File: config.mk
export PLATFORM = ihp-sg13g2
export DESIGN_NAME = regfile_wb_arbiter
export DESIGN_NICKNAME = d
export VERILOG_FILES = /design/src/rtl/regfile_wb_arbiter.sv
export SDC_FILE = /design/constraint.sdc
export NUM_CORES = 1
export LEC_CHECK = 0
export ABC_AREA = 0
export BUFFER_PORTS_ARGS = -buffer_cell sg13g2_buf_4
export CORE_ASPECT_RATIO = 0.75
export CORE_MARGIN = 24
export CORE_UTILIZATION = 35
export DETAILED_ROUTE_END_ITERATION = 8
export HOLD_SLACK_MARGIN = 0.03
export PLACE_DENSITY = 0.57
export SYNTH_ARGS = -nofsm -noshare
export SYNTH_HDL_FRONTEND = slang
export SYNTH_SLANG_ARGS = --single-unit
File: constraint.sdc
create_clock -name clk -period 3.1 [get_ports clk]
set_clock_uncertainty 0.05 [all_clocks]
set_input_delay 0.465 -clock clk [delete_from_list [all_inputs] [get_ports clk]]
set_output_delay 0.465 -clock clk [all_outputs]
set_load 0.02 [all_outputs]
File: src/rtl/regfile_wb_arbiter.sv
// -----------------------------------------------------------------------------
// regfile_wb_arbiter
//
// Write-side front end for the integer register file's single write port.
// Each execution unit (source) delivers results over a valid/ready handshake
// into its own small in-order FIFO. Every cycle a round-robin arbiter picks
// one non-empty FIFO, pops its head and loads it into the registered write
// port (wr_en / rd_addr / wr_data). Results aimed at x0 are accepted but
// dropped at the door. A combinational query tells decode whether a given
// register still has a write in flight (buffered or in the output register).
//
// Ports:
//   clk, rst_n        clock (rising edge), asynchronous active-low reset
//   src_valid[i]      source i presents a result
//   src_ready[i]      source i FIFO can accept (from registered state only)
//   src_rd[5i+:5]     source i destination register
//   src_data[XLEN*i+:XLEN] source i result data
//   wr_en, rd_addr, wr_data   registered register-file write port
//   query_addr        register to check for a pending write
//   query_hit         query_addr (non-zero) has a write pending
//   pending[i]        source i FIFO is non-empty
// -----------------------------------------------------------------------------
module regfile_wb_arbiter #(
    parameter int NUM_SRC = 3,
    parameter int DEPTH   = 2,
    parameter int XLEN    = 32
) (
    input  logic                    clk,
    input  logic                    rst_n,
    input  logic [NUM_SRC-1:0]      src_valid,
    output logic [NUM_SRC-1:0]      src_ready,
    input  logic [5*NUM_SRC-1:0]    src_rd,
    input  logic [XLEN*NUM_SRC-1:0] src_data,
    output logic                    wr_en,
    output logic [4:0]              rd_addr,
    output logic [XLEN-1:0]         wr_data,
    input  logic [4:0]              query_addr,
    output logic                    query_hit,
    output logic [NUM_SRC-1:0]      pending
);

    localparam int AW = $clog2(DEPTH);
    localparam int PW = $clog2(NUM_SRC);

    // FIFO storage and per-entry valid bits
    logic [4:0]      rd_mem_q   [NUM_SRC][DEPTH];
    logic [XLEN-1:0] data_mem_q [NUM_SRC][DEPTH];
    logic [DEPTH-1:0] vld_q     [NUM_SRC];
    logic [DEPTH-1:0] vld_d     [NUM_SRC];
    logic [AW-1:0]   wr_ptr_q   [NUM_SRC];
    logic [AW-1:0]   wr_ptr_d   [NUM_SRC];
    logic [AW-1:0]   rd_ptr_q   [NUM_SRC];
    logic [AW-1:0]   rd_ptr_d   [NUM_SRC];

    // Arbiter pointer and output register
    logic [PW-1:0]   rr_ptr_q, rr_ptr_d;
    logic            wr_en_q, wr_en_d;
    logic [4:0]      rd_addr_q, rd_addr_d;
    logic [XLEN-1:0] wr_data_q, wr_data_d;

    // Per-source combinational status
    logic [NUM_SRC-1:0] full;
    logic [NUM_SRC-1:0] nempty;
    logic [NUM_SRC-1:0] push;
    logic [NUM_SRC-1:0] pop;
    logic [4:0]         head_rd   [NUM_SRC];
    logic [XLEN-1:0]    head_data [NUM_SRC];
    logic [PW-1:0]      cand      [NUM_SRC];

    logic               grant_vld;
    logic [PW-1:0]      grant_idx;
    logic               query_any;

    genvar gi;
    generate
        for (gi = 0; gi < NUM_SRC; gi++) begin : g_src
            // Entries are contiguous from rd_ptr, so the slot under wr_ptr is
            // only occupied when the FIFO has wrapped all the way round (full),
            // and the slot under rd_ptr is occupied whenever anything is held.
            assign full[gi]      = vld_q[gi][wr_ptr_q[gi]];
            assign nempty[gi]    = vld_q[gi][rd_ptr_q[gi]];
            assign src_ready[gi] = !full[gi];
            assign pending[gi]   = nempty[gi];
            // x0 results complete the handshake but are never stored.
            assign push[gi]      = src_valid[gi] && !full[gi] &&
                                   (src_rd[5*gi +: 5] != 5'd0);
            assign pop[gi]       = grant_vld && (grant_idx == PW'(gi));
            assign head_rd[gi]   = rd_mem_q[gi][rd_ptr_q[gi]];
            assign head_data[gi] = data_mem_q[gi][rd_ptr_q[gi]];
            // Search order: the k-th candidate is (rr_ptr + 1 + k) mod NUM_SRC.
            assign cand[gi]      = PW'((int'(rr_ptr_q) + gi + 1) % NUM_SRC);
        end
    endgenerate

    // Round-robin grant: first non-empty FIFO after the last winner.
    always_comb begin
        grant_vld = 1'b0;
        grant_idx = '0;
        for (int k = 0; k < NUM_SRC; k++) begin
            if (!grant_vld && nempty[cand[k]]) begin
                grant_vld = 1'b1;
                grant_idx = cand[k];
            end
        end
    end

    // Next-state for pointers, valid bits and the output register.
    always_comb begin
        rr_ptr_d  = rr_ptr_q;
        wr_en_d   = grant_vld;
        rd_addr_d = rd_addr_q;
        wr_data_d = wr_data_q;
        if (grant_vld) begin
            rr_ptr_d  = grant_idx;
            rd_addr_d = head_rd[grant_idx];
            wr_data_d = head_data[grant_idx];
        end
        for (int s = 0; s < NUM_SRC; s++) begin
            vld_d[s]    = vld_q[s];
            wr_ptr_d[s] = wr_ptr_q[s];
            rd_ptr_d[s] = rd_ptr_q[s];
            // push never targets the popped slot: push needs !full, so
            // wr_ptr != rd_ptr whenever both happen on one edge.
            if (push[s]) begin
                vld_d[s][wr_ptr_q[s]] = 1'b1;
                wr_ptr_d[s]           = wr_ptr_q[s] + AW'(1);
            end
            if (pop[s]) begin
                vld_d[s][rd_ptr_q[s]] = 1'b0;
                rd_ptr_d[s]           = rd_ptr_q[s] + AW'(1);
            end
        end
    end

    // Control state: cleared asynchronously so buffered results vanish at once.
    always_ff @(posedge clk or negedge rst_n) begin
        if (!rst_n) begin
            for (int s = 0; s < NUM_SRC; s++) begin
                vld_q[s]    <= '0;
                wr_ptr_q[s] <= '0;
                rd_ptr_q[s] <= '0;
            end
            rr_ptr_q  <= PW'(NUM_SRC - 1);
            wr_en_q   <= 1'b0;
            rd_addr_q <= '0;
            wr_data_q <= '0;
        end else begin
            for (int s = 0; s < NUM_SRC; s++) begin
                vld_q[s]    <= vld_d[s];
                wr_ptr_q[s] <= wr_ptr_d[s];
                rd_ptr_q[s] <= rd_ptr_d[s];
            end
            rr_ptr_q  <= rr_ptr_d;
            wr_en_q   <= wr_en_d;
            rd_addr_q <= rd_addr_d;
            wr_data_q <= wr_data_d;
        end
    end

    // Payload storage needs no reset: every read is qualified by vld_q.
    always_ff @(posedge clk) begin
        for (int s = 0; s < NUM_SRC; s++) begin
            if (push[s]) begin
                rd_mem_q[s][wr_ptr_q[s]]   <= src_rd[5*s +: 5];
                data_mem_q[s][wr_ptr_q[s]] <= src_data[XLEN*s +: XLEN];
            end
        end
    end

    // Hazard query over every held entry plus the in-flight write.
    always_comb begin
        query_any = 1'b0;
        for (int s = 0; s < NUM_SRC; s++) begin
            for (int j = 0; j < DEPTH; j++) begin
                if (vld_q[s][j] && (rd_mem_q[s][j] == query_addr)) begin
                    query_any = 1'b1;
                end
            end
        end
        if (wr_en_q && (rd_addr_q == query_addr)) begin
            query_any = 1'b1;
        end
    end

    assign query_hit = query_any && (query_addr != 5'd0);
    assign wr_en     = wr_en_q;
    assign rd_addr   = rd_addr_q;
    assign wr_data   = wr_data_q;

endmodule

File: ihp-sg13g2_excerpts/config.mk
# From ihp-sg13g2/config.mk (excerpt)
# A value set with ?= is a default, which the design's own settings replace.
export DONT_USE_CELLS += \
sg13g2_lgcp_1 \
sg13g2_sighold \
sg13g2_slgcp_1 \
sg13g2_dfrbp_2
export CORE_MARGIN ?= 17.5
export PLACE_DENSITY ?= 0.65
export MIN_ROUTING_LAYER    ?= Metal2
export MAX_ROUTING_LAYER    ?= Metal5
File: ihp-sg13g2_excerpts/tech.lef
# From ihp-sg13g2/lef/sg13g2_tech.lef (excerpt)
LAYER Metal1
  TYPE ROUTING ;
  DIRECTION HORIZONTAL ;
  PITCH 0.42 ;
  WIDTH 0.16 ;
END Metal1
LAYER Metal2
  TYPE ROUTING ;
  DIRECTION VERTICAL ;
  PITCH 0.48 ;
  WIDTH 0.20 ;
END Metal2
LAYER Metal3
  TYPE ROUTING ;
  DIRECTION HORIZONTAL ;
  PITCH 0.42 ;
  WIDTH 0.20 ;
END Metal3
LAYER Metal4
  TYPE ROUTING ;
  DIRECTION VERTICAL ;
  PITCH 0.48 ;
  WIDTH 0.20 ;
END Metal4
LAYER Metal5
  TYPE ROUTING ;
  DIRECTION HORIZONTAL ;
  PITCH 0.42 ;
  WIDTH 0.20 ;
END Metal5
# From ihp-sg13g2/lef/sg13g2_stdcell.lef (excerpt)
SITE CoreSite
  CLASS CORE ;
  SIZE 0.48 BY 3.78 ;
END CoreSite
File: ihp-sg13g2_excerpts/setRC.tcl
# From ihp-sg13g2/setRC.tcl (excerpt)
# Resistance in kohm and capacitance in pF, per um of wire. Final timing uses extracted values instead.
set_layer_rc -layer Metal2 -resistance 2.53519E-03 -capacitance 1.69121E-04
set_layer_rc -layer Metal3 -resistance 1.54329E-03 -capacitance 1.82832E-04
set_layer_rc -layer Metal4 -resistance 6.31424E-04 -capacitance 1.66454E-04
set_layer_rc -layer Metal5 -resistance 6.84051E-04 -capacitance 8.57431E-05
set_wire_rc -signal -resistance 2.07259E-03 -capacitance 1.73072E-04
set_wire_rc -clock -resistance 2.48603E-03 -capacitance 1.44812E-04
File: ihp-sg13g2_excerpts/cells.lib
/* An excerpt, not the whole library; the values are those that the flow read. Cells: for some kinds
   of gate, the type with the most instances after synthesis of the first run. It also covers part
   of the worst setup path after layout of the first run. Delay tables are given for some arcs of
   that path. Everything else is left out. */
/* ihp-sg13g2/lib/sg13g2_stdcell_typ_1p20V_25C.lib */
library (sg13g2_stdcell_typ_1p20V_25C) {
  delay_model : table_lookup;
  capacitive_load_unit (1,pf);
  leakage_power_unit : "1pW";
  time_unit : "1ns";
  voltage_unit : "1V";
  nom_temperature : 25;
  nom_voltage : 1.2;
  operating_conditions (sg13g2_stdcell_typ_1p20V_25C) {
    process : 1;
    temperature : 25;
    voltage : 1.2;
  }
  lu_table_template (TIMING_DELAY_7x7ds1) {
    variable_1 : input_net_transition;
    variable_2 : total_output_net_capacitance;
  }
  cell (sg13g2_a22oi_1) {
    area : 10.8486;
    cell_leakage_power : 138.865;
    pin (Y) {
      direction : "output";
      function : "!((A1*A2)+(B1*B2))";
    }
    pin (A1) {
      direction : "input";
      capacitance : 0.00310361;
      rise_capacitance : 0.00308057;
      fall_capacitance : 0.00312665;
    }
    pin (A2) {
      direction : "input";
      capacitance : 0.00309569;
      rise_capacitance : 0.00314706;
      fall_capacitance : 0.00304433;
    }
    pin (B1) {
      direction : "input";
      capacitance : 0.00303787;
      rise_capacitance : 0.00317505;
      fall_capacitance : 0.0029007;
    }
    pin (B2) {
      direction : "input";
      capacitance : 0.00301539;
      rise_capacitance : 0.00307879;
      fall_capacitance : 0.002952;
    }
  }
  cell (sg13g2_buf_4) {
    area : 14.5152;
    pin (X) {
      direction : "output";
      function : "A";
      timing () {
        related_pin : "A";
        timing_sense : positive_unate;
        timing_type : combinational;
        cell_rise (TIMING_DELAY_7x7ds1) {
          index_1 ("0.0186, 0.0966, 0.174, 0.3294, 0.6408, 1.263, 2.5074");
          index_2 ("0.001, 0.0936, 0.156, 0.2592, 0.432, 0.72, 1.2");
          values ( \
            "0.0708627, 0.146472, 0.190494, 0.262318, 0.382614, 0.582578, 0.915767", \
            "0.112562, 0.189354, 0.233147, 0.305124, 0.425221, 0.625319, 0.958699", \
            "0.142069, 0.221334, 0.264958, 0.336668, 0.456993, 0.657009, 0.989728", \
            "0.186016, 0.270647, 0.313167, 0.384914, 0.504516, 0.704125, 1.03711", \
            "0.250398, 0.343617, 0.387176, 0.458528, 0.576566, 0.774763, 1.10751", \
            "0.343592, 0.452729, 0.497676, 0.567669, 0.685707, 0.882699, 1.21466", \
            "0.476174, 0.609273, 0.659483, 0.731131, 0.84833, 1.04444, 1.3752" \
          );
        }
      }
    }
    pin (A) {
      direction : "input";
      capacitance : 0.00370215;
      rise_capacitance : 0.0038592;
      fall_capacitance : 0.00354511;
    }
  }
  cell (sg13g2_dfrbpq_1) {
    area : 48.9888;
    cell_leakage_power : 510.516;
    pin (Q) {
      direction : "output";
      function : "IQ";
      timing () {
        related_pin : "CLK";
        timing_sense : non_unate;
        timing_type : rising_edge;
        cell_rise (TIMING_DELAY_7x7ds1) {
          index_1 ("0.0186, 0.0966, 0.174, 0.3294, 0.6408, 1.263, 2.5074");
          index_2 ("0.001, 0.0234, 0.039, 0.0648, 0.108, 0.18, 0.3");
          values ( \
            "0.156312, 0.221556, 0.264872, 0.336742, 0.456284, 0.655461, 0.98727", \
            "0.193883, 0.259702, 0.303134, 0.374646, 0.494267, 0.693571, 1.02603", \
            "0.219552, 0.28525, 0.328671, 0.400172, 0.519756, 0.718981, 1.05283", \
            "0.258003, 0.323679, 0.367198, 0.438686, 0.558207, 0.75734, 1.0894", \
            "0.313349, 0.378983, 0.422406, 0.494019, 0.613563, 0.812697, 1.14462", \
            "0.389671, 0.455303, 0.498808, 0.570266, 0.689911, 0.889149, 1.22102", \
            "0.492522, 0.55849, 0.601935, 0.673454, 0.793027, 0.992345, 1.32417" \
          );
        }
      }
    }
    pin (CLK) {
      direction : "input";
      capacitance : 0.00276968;
      rise_capacitance : 0.00296935;
      fall_capacitance : 0.00253673;
    }
    pin (D) {
      direction : "input";
      capacitance : 0.00141962;
      rise_capacitance : 0.00140953;
      fall_capacitance : 0.00142972;
    }
    pin (RESET_B) {
      direction : "input";
      capacitance : 0.00508666;
      rise_capacitance : 0.00509659;
      fall_capacitance : 0.00507838;
    }
    ff (IQ,IQN) {
      clear : "RESET_B'";
      clocked_on : "CLK";
      next_state : "D";
    }
  }
  cell (sg13g2_inv_1) {
    area : 5.4432;
    cell_leakage_power : 63.0032;
    pin (Y) {
      direction : "output";
      function : "!(A)";
    }
    pin (A) {
      direction : "input";
      capacitance : 0.00286745;
      rise_capacitance : 0.0029192;
      fall_capacitance : 0.00281571;
    }
  }
  cell (sg13g2_mux2_1) {
    area : 18.144;
    cell_leakage_power : 246.339;
    pin (X) {
      direction : "output";
      function : "(!S*A0)+(S*A1)";
      timing () {
        related_pin : "A0";
        timing_sense : positive_unate;
        timing_type : combinational;
        cell_rise (TIMING_DELAY_7x7ds1) {
          index_1 ("0.0186, 0.0966, 0.174, 0.3294, 0.6408, 1.263, 2.5074");
          index_2 ("0.001, 0.0234, 0.039, 0.0648, 0.108, 0.18, 0.3");
          values ( \
            "0.0777625, 0.147273, 0.190965, 0.26268, 0.382368, 0.581847, 0.913768", \
            "0.112718, 0.182556, 0.226343, 0.298075, 0.417865, 0.617136, 0.948978", \
            "0.136505, 0.207222, 0.25115, 0.32316, 0.442973, 0.642231, 0.974335", \
            "0.170835, 0.242963, 0.286643, 0.35909, 0.479003, 0.678387, 1.01013", \
            "0.218396, 0.296652, 0.339802, 0.411553, 0.53116, 0.730301, 1.06282", \
            "0.278558, 0.370748, 0.41202, 0.483438, 0.602774, 0.802315, 1.13396", \
            "0.350312, 0.463567, 0.511556, 0.583101, 0.703297, 0.902573, 1.23461" \
          );
        }
      }
    }
    pin (A0) {
      direction : "input";
      capacitance : 0.00278055;
      rise_capacitance : 0.00282301;
      fall_capacitance : 0.00273808;
    }
    pin (A1) {
      direction : "input";
      capacitance : 0.00288461;
      rise_capacitance : 0.0029269;
      fall_capacitance : 0.00284232;
    }
    pin (S) {
      direction : "input";
      capacitance : 0.00505031;
      rise_capacitance : 0.00509659;
      fall_capacitance : 0.00500403;
    }
  }
}
# == Cells and area after synthesis of the first run, for the excerpt's cell types ==
# synth_cells_by_type
cell,n,area_um2
mux2_1,295,5352.5
dfrbpq_1,274,13422.9
a22oi_1,64,694.3
inv_1,58,315.7
buf_4,7,101.6
types not in the excerpt (27),422,4153.2
total,1120,24040.2

# == Slew, load and delay along the final worst setup path of the first run ==
# Loads are pin plus wire capacitance. Wire resistance can move a delay away from a plain table lookup.
# layout_launch
path_type,reg-to-output
launch_clock_arrival_ns,0.2667
# layout_path_arcs
cell,pins,edge_in_out,input_wire_delay_ns,in_slew_ns,output_load_pF,cell_delay_ns
dfrbpq_1,CLK -> Q,rise -> rise,0.0000,0.0246,0.0383,0.2656
mux2_1,A0 -> X,rise -> rise,0.0006,0.1603,0.0275,0.2141
buf_1,A -> X,rise -> rise,0.0004,0.1214,0.0226,0.1538
buf_1,A -> X,rise -> rise,0.0001,0.0998,0.0522,0.2297
buf_1,A -> X,rise -> rise,0.0019,0.2172,0.0401,0.2261
buf_4,A -> X,rise -> rise,0.0004,0.1692,0.0315,0.1659
# layout_capture
t_arrival_ns,1.5264
t_required_ns,2.5850
slack_ns,1.0586

==> results.yml, run 1 <==
route:
  dr_wl_metal3_um: 24800
  drtIter0Drc: 309
  wl_per_cell_um: 33.5
  dr.pass1.iters: 4
  finalWirelength_um: 52700
  routed_via_density: 5.78
  metal2_length_um: 27100
  dr_wl_metal4_um: 854
  post-route-drc-count: 0
  routed-via-count: 9099
  ant_nets: 0
power:
  intPower_w: 0.0124
  seqPwrFrac_pct: 47.8
  p_sw_share_pct: 26.3
  combPwrFrac_pct: 31.6
  power.leakage_nw: 2540
  clockPowerShare_pct: 20.5
  ir_worst_vdd_mv: 11.8
  p_switching_w: 0.00443
  powerDensity_nw_per_um2: 557
floorplanning:
  tap_cells: 0
  start_util_pct: 35.6
  rows: 59
  die_area_sq_um: 96400
  core-area_sq_um: 67400
  ios: 166
  die_h_um: 275
  die-width_um: 351
global_routing:
  antenna_found_initial: 0
  grt_usage_pct: 7.10
  grt_max_degree: 9
  grt_pass1_vias: 10100
  overflow: 0
  grt_pass1_wl_um: 77400
logic_synthesis:
  synthMuxAreaShare_pct: 22.3
  yosysTopAreaCell: "dfrbpq_1"
  syn-cell-area_sq_um: 24000
  syn_area_per_cell_sq_um: 21.5
  yosys_warnings: 3
  synth_xor_area_share_pct: 2.11
  synth_top_area_share_pct: 55.8
  yosysUniqueCellTypes: 32
  syn_inst: 1120
  synth_comb_area_leader: "multiplexers"
  ys_seq_area_share_pct: 55.8
  synthSimpleGateAreaFrac_pct: 7.99
  synth-compound-area-share_pct: 6.80
  synth-seq-cells: 274
  yosys-top-cells-area: "dfrbpq_1, mux2_1, a22oi_1"
setup_path:
  critical-path-max-stage-delay_ps: 270
  crit_path_frequent_cell: "buf_1"
  critPathKind: "flop to output pin"
  r2r-start: "rd_ptr_q[0]"
  crit_cells: 5
  path_cells: "mux2_1 -> buf_1 -> buf_1 -> buf_1 -> buf_4"
  cp-startpoint: "vld_q[4]"
  crit_path_start_kind: "flop"
  worstPathArrival_ps: 1530
  rrSetupSlack_ps: 1150
  crit_end: "pending[0]"
  crit_buf_inv: 4
  required_ps: 2580
  path_delay_family: "buffers and inverters"
  reg2reg_depth: 9
  crit_slowest_cell: "dfrbpq_1"
  cp_max_fo: 8
  timing.rr.end: "wr_data[25]"
  worstSetupEndpointType: "output pin"
clock_network:
  clk_pin_slew_ps: 20
  cts_buffer_depth: 3
  numCtsBuffers: 44
  postCtsSetupRepairBufs: 0
  cts_tree: "done"
  cts_num_sinks: 274
  clock_latency_ps: 270
  cts_resized: 0
  cts_root_buffer: "buf_16"
  cts_hold_buffers: 0
  htree_levels: 3
finish:
  fillCellCount: 3877
  final_area_sq_um: 30300
  layout_commonest_cell: "mux2_1"
  syn_to_final_growth_pct: 25.9
  n_antenna_cell: 0
  mostFrequentLayoutCells: "mux2_1, dfrbpq_1, tiehi"
  fin_nets: 1692
  multiInputGateArea_sq_um: 9420
  drive_above_1_share_pct: 14.7
  regArea_sq_um: 13400
worst_hold_path:
  hold_depth: 2
  hold_class: "flop to flop"
timing:
  fin_crit_sh_pct: 65.9
  drv_fanout: 0
  fmax_mhz: 490
  holdWs_ps: 249
  min_period_ps: 2040
  setup_violations: 0
  tns_ps: 0
  worst_pin_slew_ps: 652
  slew_viol_final: 0
  hold_viol: 0
  layout_setup_ws_ps: 1060
  slew_headroom_pct: 74.0
  grt_setup_unrepaired: "false"
placed_design:
  gp_congestion: 0.532
  place_ws_ps: 901
  hpwlAfterDp_um: 42700
  io_buffers: 165
  placed_area_sq_um: 28000
run:
  maxCapViolations: 0
run_status:
  status: "finished, final reports clean"
## power groups by stage
stage / registers, W / logic, W / clock network (W)
2_1_floorplan: 0.00792 / 0.00386 / 0
3_3_place_gp: 0.00810 / 0.00532 / 0
3_5_place_dp: 0.00813 / 0.00538 / 0
4_1_cts: 0.00810 / 0.00541 / 0.00350
5_1_grt: 0.00823 / 0.00588 / 0.00362
6_report: 0.00807 / 0.00533 / 0.00347
## synth_stat cells (all sizes together)
cell type    n
or2         20
nand2b      14
tiehi        1
a22oi       64
and3         4
nor4         8
dfrbpq     274
mux2       295
nor3        28
o21ai       46
and2         7
or4          3
nand3       47
and4         1
xnor2        7
nor2b       26
inv         59
a221oi      23
a21oi       11
nand2       46
nor2        12
buf         89
a21o         7
xor2        28
## worst min-delay path, stage by stage, from the launching register on
cell      delay (ps)
dfrbpq_1         170
inv_1             30
a22oi_1           50
## state kept, by name, indices dropped and copies added, names as in the netlist
name / cells
data_mem_q: 192
wr_data: 32
rd_mem_q: 30
vld_q: 6
rd_addr: 5
rd_ptr_q: 3
wr_ptr_q: 3
rr_ptr_q: 2
wr_en: 1
## final cells by class
| class | instances | area share [%] |
|---|---|---|
| flip-flops and latches | 274 | 44.4 |
| multi-input cells | 697 | 31.1 |
| repair buffers | 273 | 10.6 |
| inverters | 59 | 1.10 |
| tie cells | 222 | 5.32 |
| clock buffers | 50 | 7.49 |
## per-layer routing
metal	track usage, %	vias to the layer above	share of wire (%)
Metal5	0	-	0
Metal4	0	0	1.6
Metal3	12.2	89	47
Metal2	16.6	4141	51
Metal1	-	4869	-
## cells by family (layout without fill, tap and decap cells)
family / Yosys count / after routing
AND/OR/NAND/NOR: 216 / 216
flip-flops: 274 / 274
multiplexers: 295 / 295
other: 1 / 222
AO/OA/AOI/OAI: 151 / 151
buffers and inverters: 148 / 382
XOR/XNOR: 35 / 35
## per-stage QoR
step / std cells / utilization [%] / power, W
after CTS: 1575 / 44.9 / 0.0170
after global routing: 1575 / 44.9 / 0.0177
after global placement: 1525 / 41.5 / 0.0134
after floorplan: 1341 / - / 0.0118
final: 1575 / 44.9 / 0.0169
after detailed placement: 1525 / 41.5 / 0.0135
## worst min path at each step
stage,start,to,slack [ps]
6_report,wr_data[17],wr_data[17],250
4_1_cts,wr_data[17],wr_data[17],250
2_1_floorplan,data_mem_q[0][100],data_mem_q[0][100],230
3_3_place_gp,wr_data[27],wr_data[27],240
3_5_place_dp,wr_data[17],wr_data[17],240
5_1_grt,data_mem_q[0][164],data_mem_q[0][164],260
No activity file was read; power rests on OpenSTA's default activity.
==> run 2: changes to the inputs <==
Settings changed: ABC_AREA 0 to 1.
Clock period 3.1 ns to 2.1 ns, I/O delays scaled along.
==> run 2 against run 1 <==
Effect of this change:
- sequential power increased by 46%
- highest routed layer is now Metal5
- sequential share of layout area decreased by 1.3 points
- combinational power increased by 63%
- synthesized cell count increased by 42%
- sequential cell count unchanged
- worst hold slack got worse by 63 ps
- count of clock-buffer cells in the layout unchanged
==> results.yml, run 2 <==
logic_synthesis:
  synth_ff_type: "dfrbpq_1"
  yosys_warnings: 3
  syn_inst: 1594
  yosysTopAreaCell: "dfrbpq_1"
  syn_area_per_cell_sq_um: 15.5
  syn-cell-area_sq_um: 24700
  yosys-top-cells-area: "dfrbpq_1, nand2_1, o21ai_1"
  ys_top_cells_by_count: "nand2_1, dfrbpq_1, o21ai_1"
  yosysUniqueCellTypes: 31
  synth_top_area_share_pct: 54.2
  synth-seq-cells: 274
  yosysMostFrequentCell: "nand2_1"
  ys_seq_area_share_pct: 54.2
clock_network:
  cts_resized: 0
  postCtsSetupRepairBufs: 0
  cts_root_buffer: "buf_16"
  cts_hold_buffers: 0
  cts_buffer_depth: 3
  clock_latency_ps: 270
  cts_tree: "done"
  clk_pin_slew_ps: 20
  cts_num_sinks: 274
  numCtsBuffers: 44
  htree_levels: 3
setup_path:
  critPathKind: "flop to flop"
  worstSetupEndpointType: "flop"
  worstPathArrival_ps: 1990
  crit_path_start_kind: "flop"
  required_ps: 2200
  cp_max_fo: 8
route:
  routed_via_density: 5.42
  post-route-drc-count: 0
  finalWirelength_um: 59500
  metal2_length_um: 28100
  routed-via-count: 11400
  dr_wl_metal4_um: 887
  dr_wl_metal3_um: 30500
  dr.pass1.iters: 5
  wl_per_cell_um: 28.4
  drtIter0Drc: 517
  ant_nets: 0
finish:
  fin_nets: 2213
  mostFrequentLayoutCells: "nand2_1, dfrbpq_1, o21ai_1"
  syn_to_final_growth_pct: 25.9
  n_antenna_cell: 0
  fillCellCount: 4214
  drive_above_1_share_pct: 14.8
  largest_reg_flops: 192
  instances_no_fill: 2096
  layout_commonest_cell: "nand2_1"
  final_area_sq_um: 31200
power:
  powerDensity_nw_per_um2: 822
  ir_worst_vdd_mv: 26.5
  power.leakage_nw: 2590
floorplanning:
  die_h_um: 278
  rows: 60
  start_util_pct: 35.6
  core-area_sq_um: 69600
  die-width_um: 355
  tap_cells: 0
  die_area_sq_um: 98800
  ios: 166
placed_design:
  hpwlAfterDp_um: 49300
  placed_area_sq_um: 28900
  dpl.cell_count: 2046
  gp_congestion: 0.527
  place_ws_ps: 251
  io_buffers: 165
timing:
  fmax_mhz: 527
  min_period_ps: 1900
  tns_ps: 0
  fin_crit_sh_pct: 90.3
  drv_fanout: 0
  setup_violations: 0
  slew_viol_final: 0
  slew_headroom_pct: 86.5
  grt_setup_unrepaired: "false"
  hold_viol: 0
  worst_pin_slew_ps: 337
  layout_setup_ws_ps: 203
global_routing:
  antenna_found_initial: 0
  grt_usage_pct: 7.81
  metal3_usage_pct: 14.7
  grt_pass1_vias: 12100
  metal4_usage_pct: 0.125
  grt.busiest_layer: "Metal2"
  grt_max_degree: 9
  overflow: 0
  grt_use_metal2_pct: 16.5
  grt_pass1_wl_um: 88300
worst_hold_path:
  hold_class: "primary input to flop"
run_status:
  status: "finished, final reports clean"
run:
  maxCapViolations: 0
-- run 2: final timing paths --
check,from,to,slack [ps],cells after the start
setup / recovery,rd_ptr_q[2],wr_data[5],200,14
hold / removal,src_data[92],data_mem_q[0][156],190,3
setup reg to reg,rd_ptr_q[2],wr_data[5],200,14
hold reg to reg,data_mem_q[0][20],data_mem_q[0][20],230,2
max in group asynchronous,rst_n,wr_data[5],1150,3
min in group asynchronous,rst_n,wr_data[31],230,1
-- run 2: stage by stage --
| stage | util [%] | power [W] | hold WS (ps) |
|---|---|---|---|
| global placement | 41.5 | 0.0204 | 226 |
| floorplan | - | 0.0179 | 216 |
| detailed placement | 41.5 | 0.0206 | 231 |
| finish | 44.8 | 0.0256 | 186 |
| CTS | 44.8 | 0.0257 | 138 |
| global route | 44.8 | 0.0271 | 149 |
-- run 2: final cells by class --
class                   count  area [sq um]  share of cell area [%]
flip-flops and latches    274         13400                    43.1
tie cells                 222          1610                    5.17
repair buffers            333          3670                    11.8
clock buffers              50          2270                    7.28
inverters                 143           822                    2.64
multi-input cells        1074          9360                    30.0
-- run 2: critical path, stage by stage, from the launching register on --
cell and delay, ps:
dfrbpq_1 280, inv_4 60, nand2_2 30, nand2_2 110
nand2_2 60, nand3_1 150, nor2_1 110, nand3_1 120
nand2_2 110, buf_1 200, buf_1 190, nand3_1 140
nand2_1 60, nor2_1 50, a21oi_2 50
-- run 2: cells by family after synthesis --
logic type | Yosys count | synth area share [%]
AND/OR/NAND/NOR | 728 | 24.0
AO/OA/AOI/OAI | 322 | 12.4
flip-flops | 274 | 54.2
buffers and inverters | 245 | 7.90
XOR/XNOR | 20 | 1.17
multiplexers | 4 | 0.293
other | 1 | 0.0293
-- run 2: metal layers --
metal,up-vias,part of all wire [%]
Metal2,5080,47
Metal1,6161,-
Metal3,115,51
Metal5,-,0.015
Metal4,2,1.5
-- run 2: report_power, final --
part / internal [W] / switching, W / total (W)
Clock: 0.00346 / 0.00167 / 0.00513
Sequential: 0.0107 / 0.00112 / 0.0118
Combinational: 0.00326 / 0.00543 / 0.00869
Total: 0.0174 / 0.00822 / 0.0256
==> run 3: changes to the inputs <==
Settings changed: ABC_AREA 1 to not set.
==> run 3 against run 2 <==
Effect of this change:
- worst hold slack worse by 20 ps
- critical endpoint is now pending[0]
- global-route usage fell by 0.72 points
- die area shrank 2.4%
- clock power is essentially flat
- first-iteration DRC count fell by 35%
- sequential power barely moved
- largest power group unchanged
==> results.yml, run 3 (synthesized netlist as in run 1, its figures left out) <==
setup_path:
  path_cells: "mux2_1 -> buf_1 -> buf_1 -> buf_1 -> buf_4"
  rrSetupSlack_ps: 370
  cp_max_fo: 8
  reg2reg_depth: 8
  r2r-start: "rd_ptr_q[2]"
  worstPathArrival_ps: 1480
  required_ps: 1740
  crit_path_frequent_cell: "buf_1"
  crit_slowest_cell: "dfrbpq_1"
  crit_end: "pending[0]"
  critical-path-max-stage-delay_ps: 240
  timing.rr.end: "rd_ptr_q[1]"
  worstSetupEndpointType: "output pin"
  critPathKind: "flop to output pin"
  cp-startpoint: "rd_ptr_q[2]"
  crit_path_start_kind: "flop"
finish:
  mostFrequentLayoutCells: "mux2_1, dfrbpq_1, tiehi"
  syn_to_final_growth_pct: 26.4
  drive_above_1_share_pct: 15.2
  largest_reg_flops: 192
  n_antenna_cell: 0
  instances_no_fill: 1582
  fin_nets: 1699
  layout_commonest_cell: "mux2_1"
  fillCellCount: 3930
clock_network:
  cts_tree: "done"
  clk_pin_slew_ps: 20
  numCtsBuffers: 44
  cts_buffer_depth: 3
  cts_root_buffer: "buf_16"
  cts_hold_buffers: 0
  cts_num_sinks: 274
  postCtsSetupRepairBufs: 0
  cts_resized: 0
  htree_levels: 3
  clock_latency_ps: 270
timing:
  worst_pin_slew_ps: 583
  holdWs_ps: 167
  fmax_mhz: 541
  drv_fanout: 0
  slew_headroom_pct: 76.8
  layout_setup_ws_ps: 250
  hold_viol: 0
  tns_ps: 0
  fin_crit_sh_pct: 88.1
  setup_violations: 0
  slew_viol_final: 0
  min_period_ps: 1850
  grt_setup_unrepaired: "false"
global_routing:
  grt_pass1_vias: 10200
  grt_max_degree: 9
  grt_pass1_wl_um: 77900
  grt_usage_pct: 7.09
  overflow: 0
  antenna_found_initial: 0
route:
  dr.pass1.iters: 4
  wl_per_cell_um: 33.3
  metal2_length_um: 27300
  ant_nets: 0
  drtIter0Drc: 335
  dr_wl_metal4_um: 608
  post-route-drc-count: 0
  routed_via_density: 5.82
  finalWirelength_um: 52700
  routed-via-count: 9211
  dr_wl_metal3_um: 24800
floorplanning:
  ios: 166
  die_h_um: 275
  rows: 59
  core-area_sq_um: 67400
  die-width_um: 351
  tap_cells: 0
  start_util_pct: 35.6
  die_area_sq_um: 96400
placed_design:
  dpl.cell_count: 1532
  gp_congestion: 0.532
  io_buffers: 165
  hpwlAfterDp_um: 42500
  place_ws_ps: 245
run_status:
  status: "finished, final reports clean"
power:
  ir_worst_vdd_mv: 15.0
  power.leakage_nw: 2530
  powerDensity_nw_per_um2: 824
worst_hold_path:
  hold_class: "primary input to flop"
  hp-start: "src_data[50]"
run:
  maxCapViolations: 0
[run 3: cell types whose count changed in the layout (fill, tap and decap cells not counted), moves of 81 or more]
cell and delta:
inv_1 -81, mux2_1 +291, nand2_1 -308, nand3_1 -101, nor2_1 -83, o21ai_1 -215
[run 3: worst max-delay path, delay by kind of cell (launching register included)]
family,cells,cell delay (ps)
buffers and inverters,4,760
flip-flops,1,240
multiplexers,1,230
[run 3: worst min path at each step]
| stage | cells after the start | to | slack, ps |
|---|---|---|---|
| finish | 3 | data_mem_q[0][114] | 170 |
| global route | 3 | rd_mem_q[0][17] | 140 |
| CTS | 3 | rd_mem_q[0][17] | 130 |
| floorplan | 2 | data_mem_q[0][100] | 230 |
| detailed placement | 2 | wr_data[28] | 240 |
| global placement | 2 | wr_data[17] | 240 |
[run 3: cell type report]
cell class | instances | area (sq um) | share of cell area (%)
flip-flops and latches | 274 | 13400 | 44.2
multi-input cells | 697 | 9420 | 31.0
repair buffers | 280 | 3330 | 11.0
clock buffers | 50 | 2270 | 7.46
tie cells | 222 | 1610 | 5.30
inverters | 59 | 334 | 1.10
[run 3: metal layers]
layer	up-vias	track usage, %	share of wire [%]
Metal1	4887	-	-
Metal2	4246	16.4	52
Metal3	78	12.3	47
Metal4	0	0	1.2
Metal5	-	0	0
[run 3: report_power, final]
part	total, W	switching [W]	internal (W)
logic	0.00801	0.00382	0.00419
registers	0.0119	0.00109	0.0108
clock network	0.00511	0.00165	0.00346
[run 3: metrics by stage]
stage,cell area [sq um],total power (W),util (%)
2_1_floorplan,25600,0.0174,-
3_3_place_gp,28100,0.0199,41.7
3_5_place_dp,28100,0.0201,41.7
4_1_cts,30400,0.0252,45.1
5_1_grt,30400,0.0263,45.1
6_report,30400,0.0250,45.1
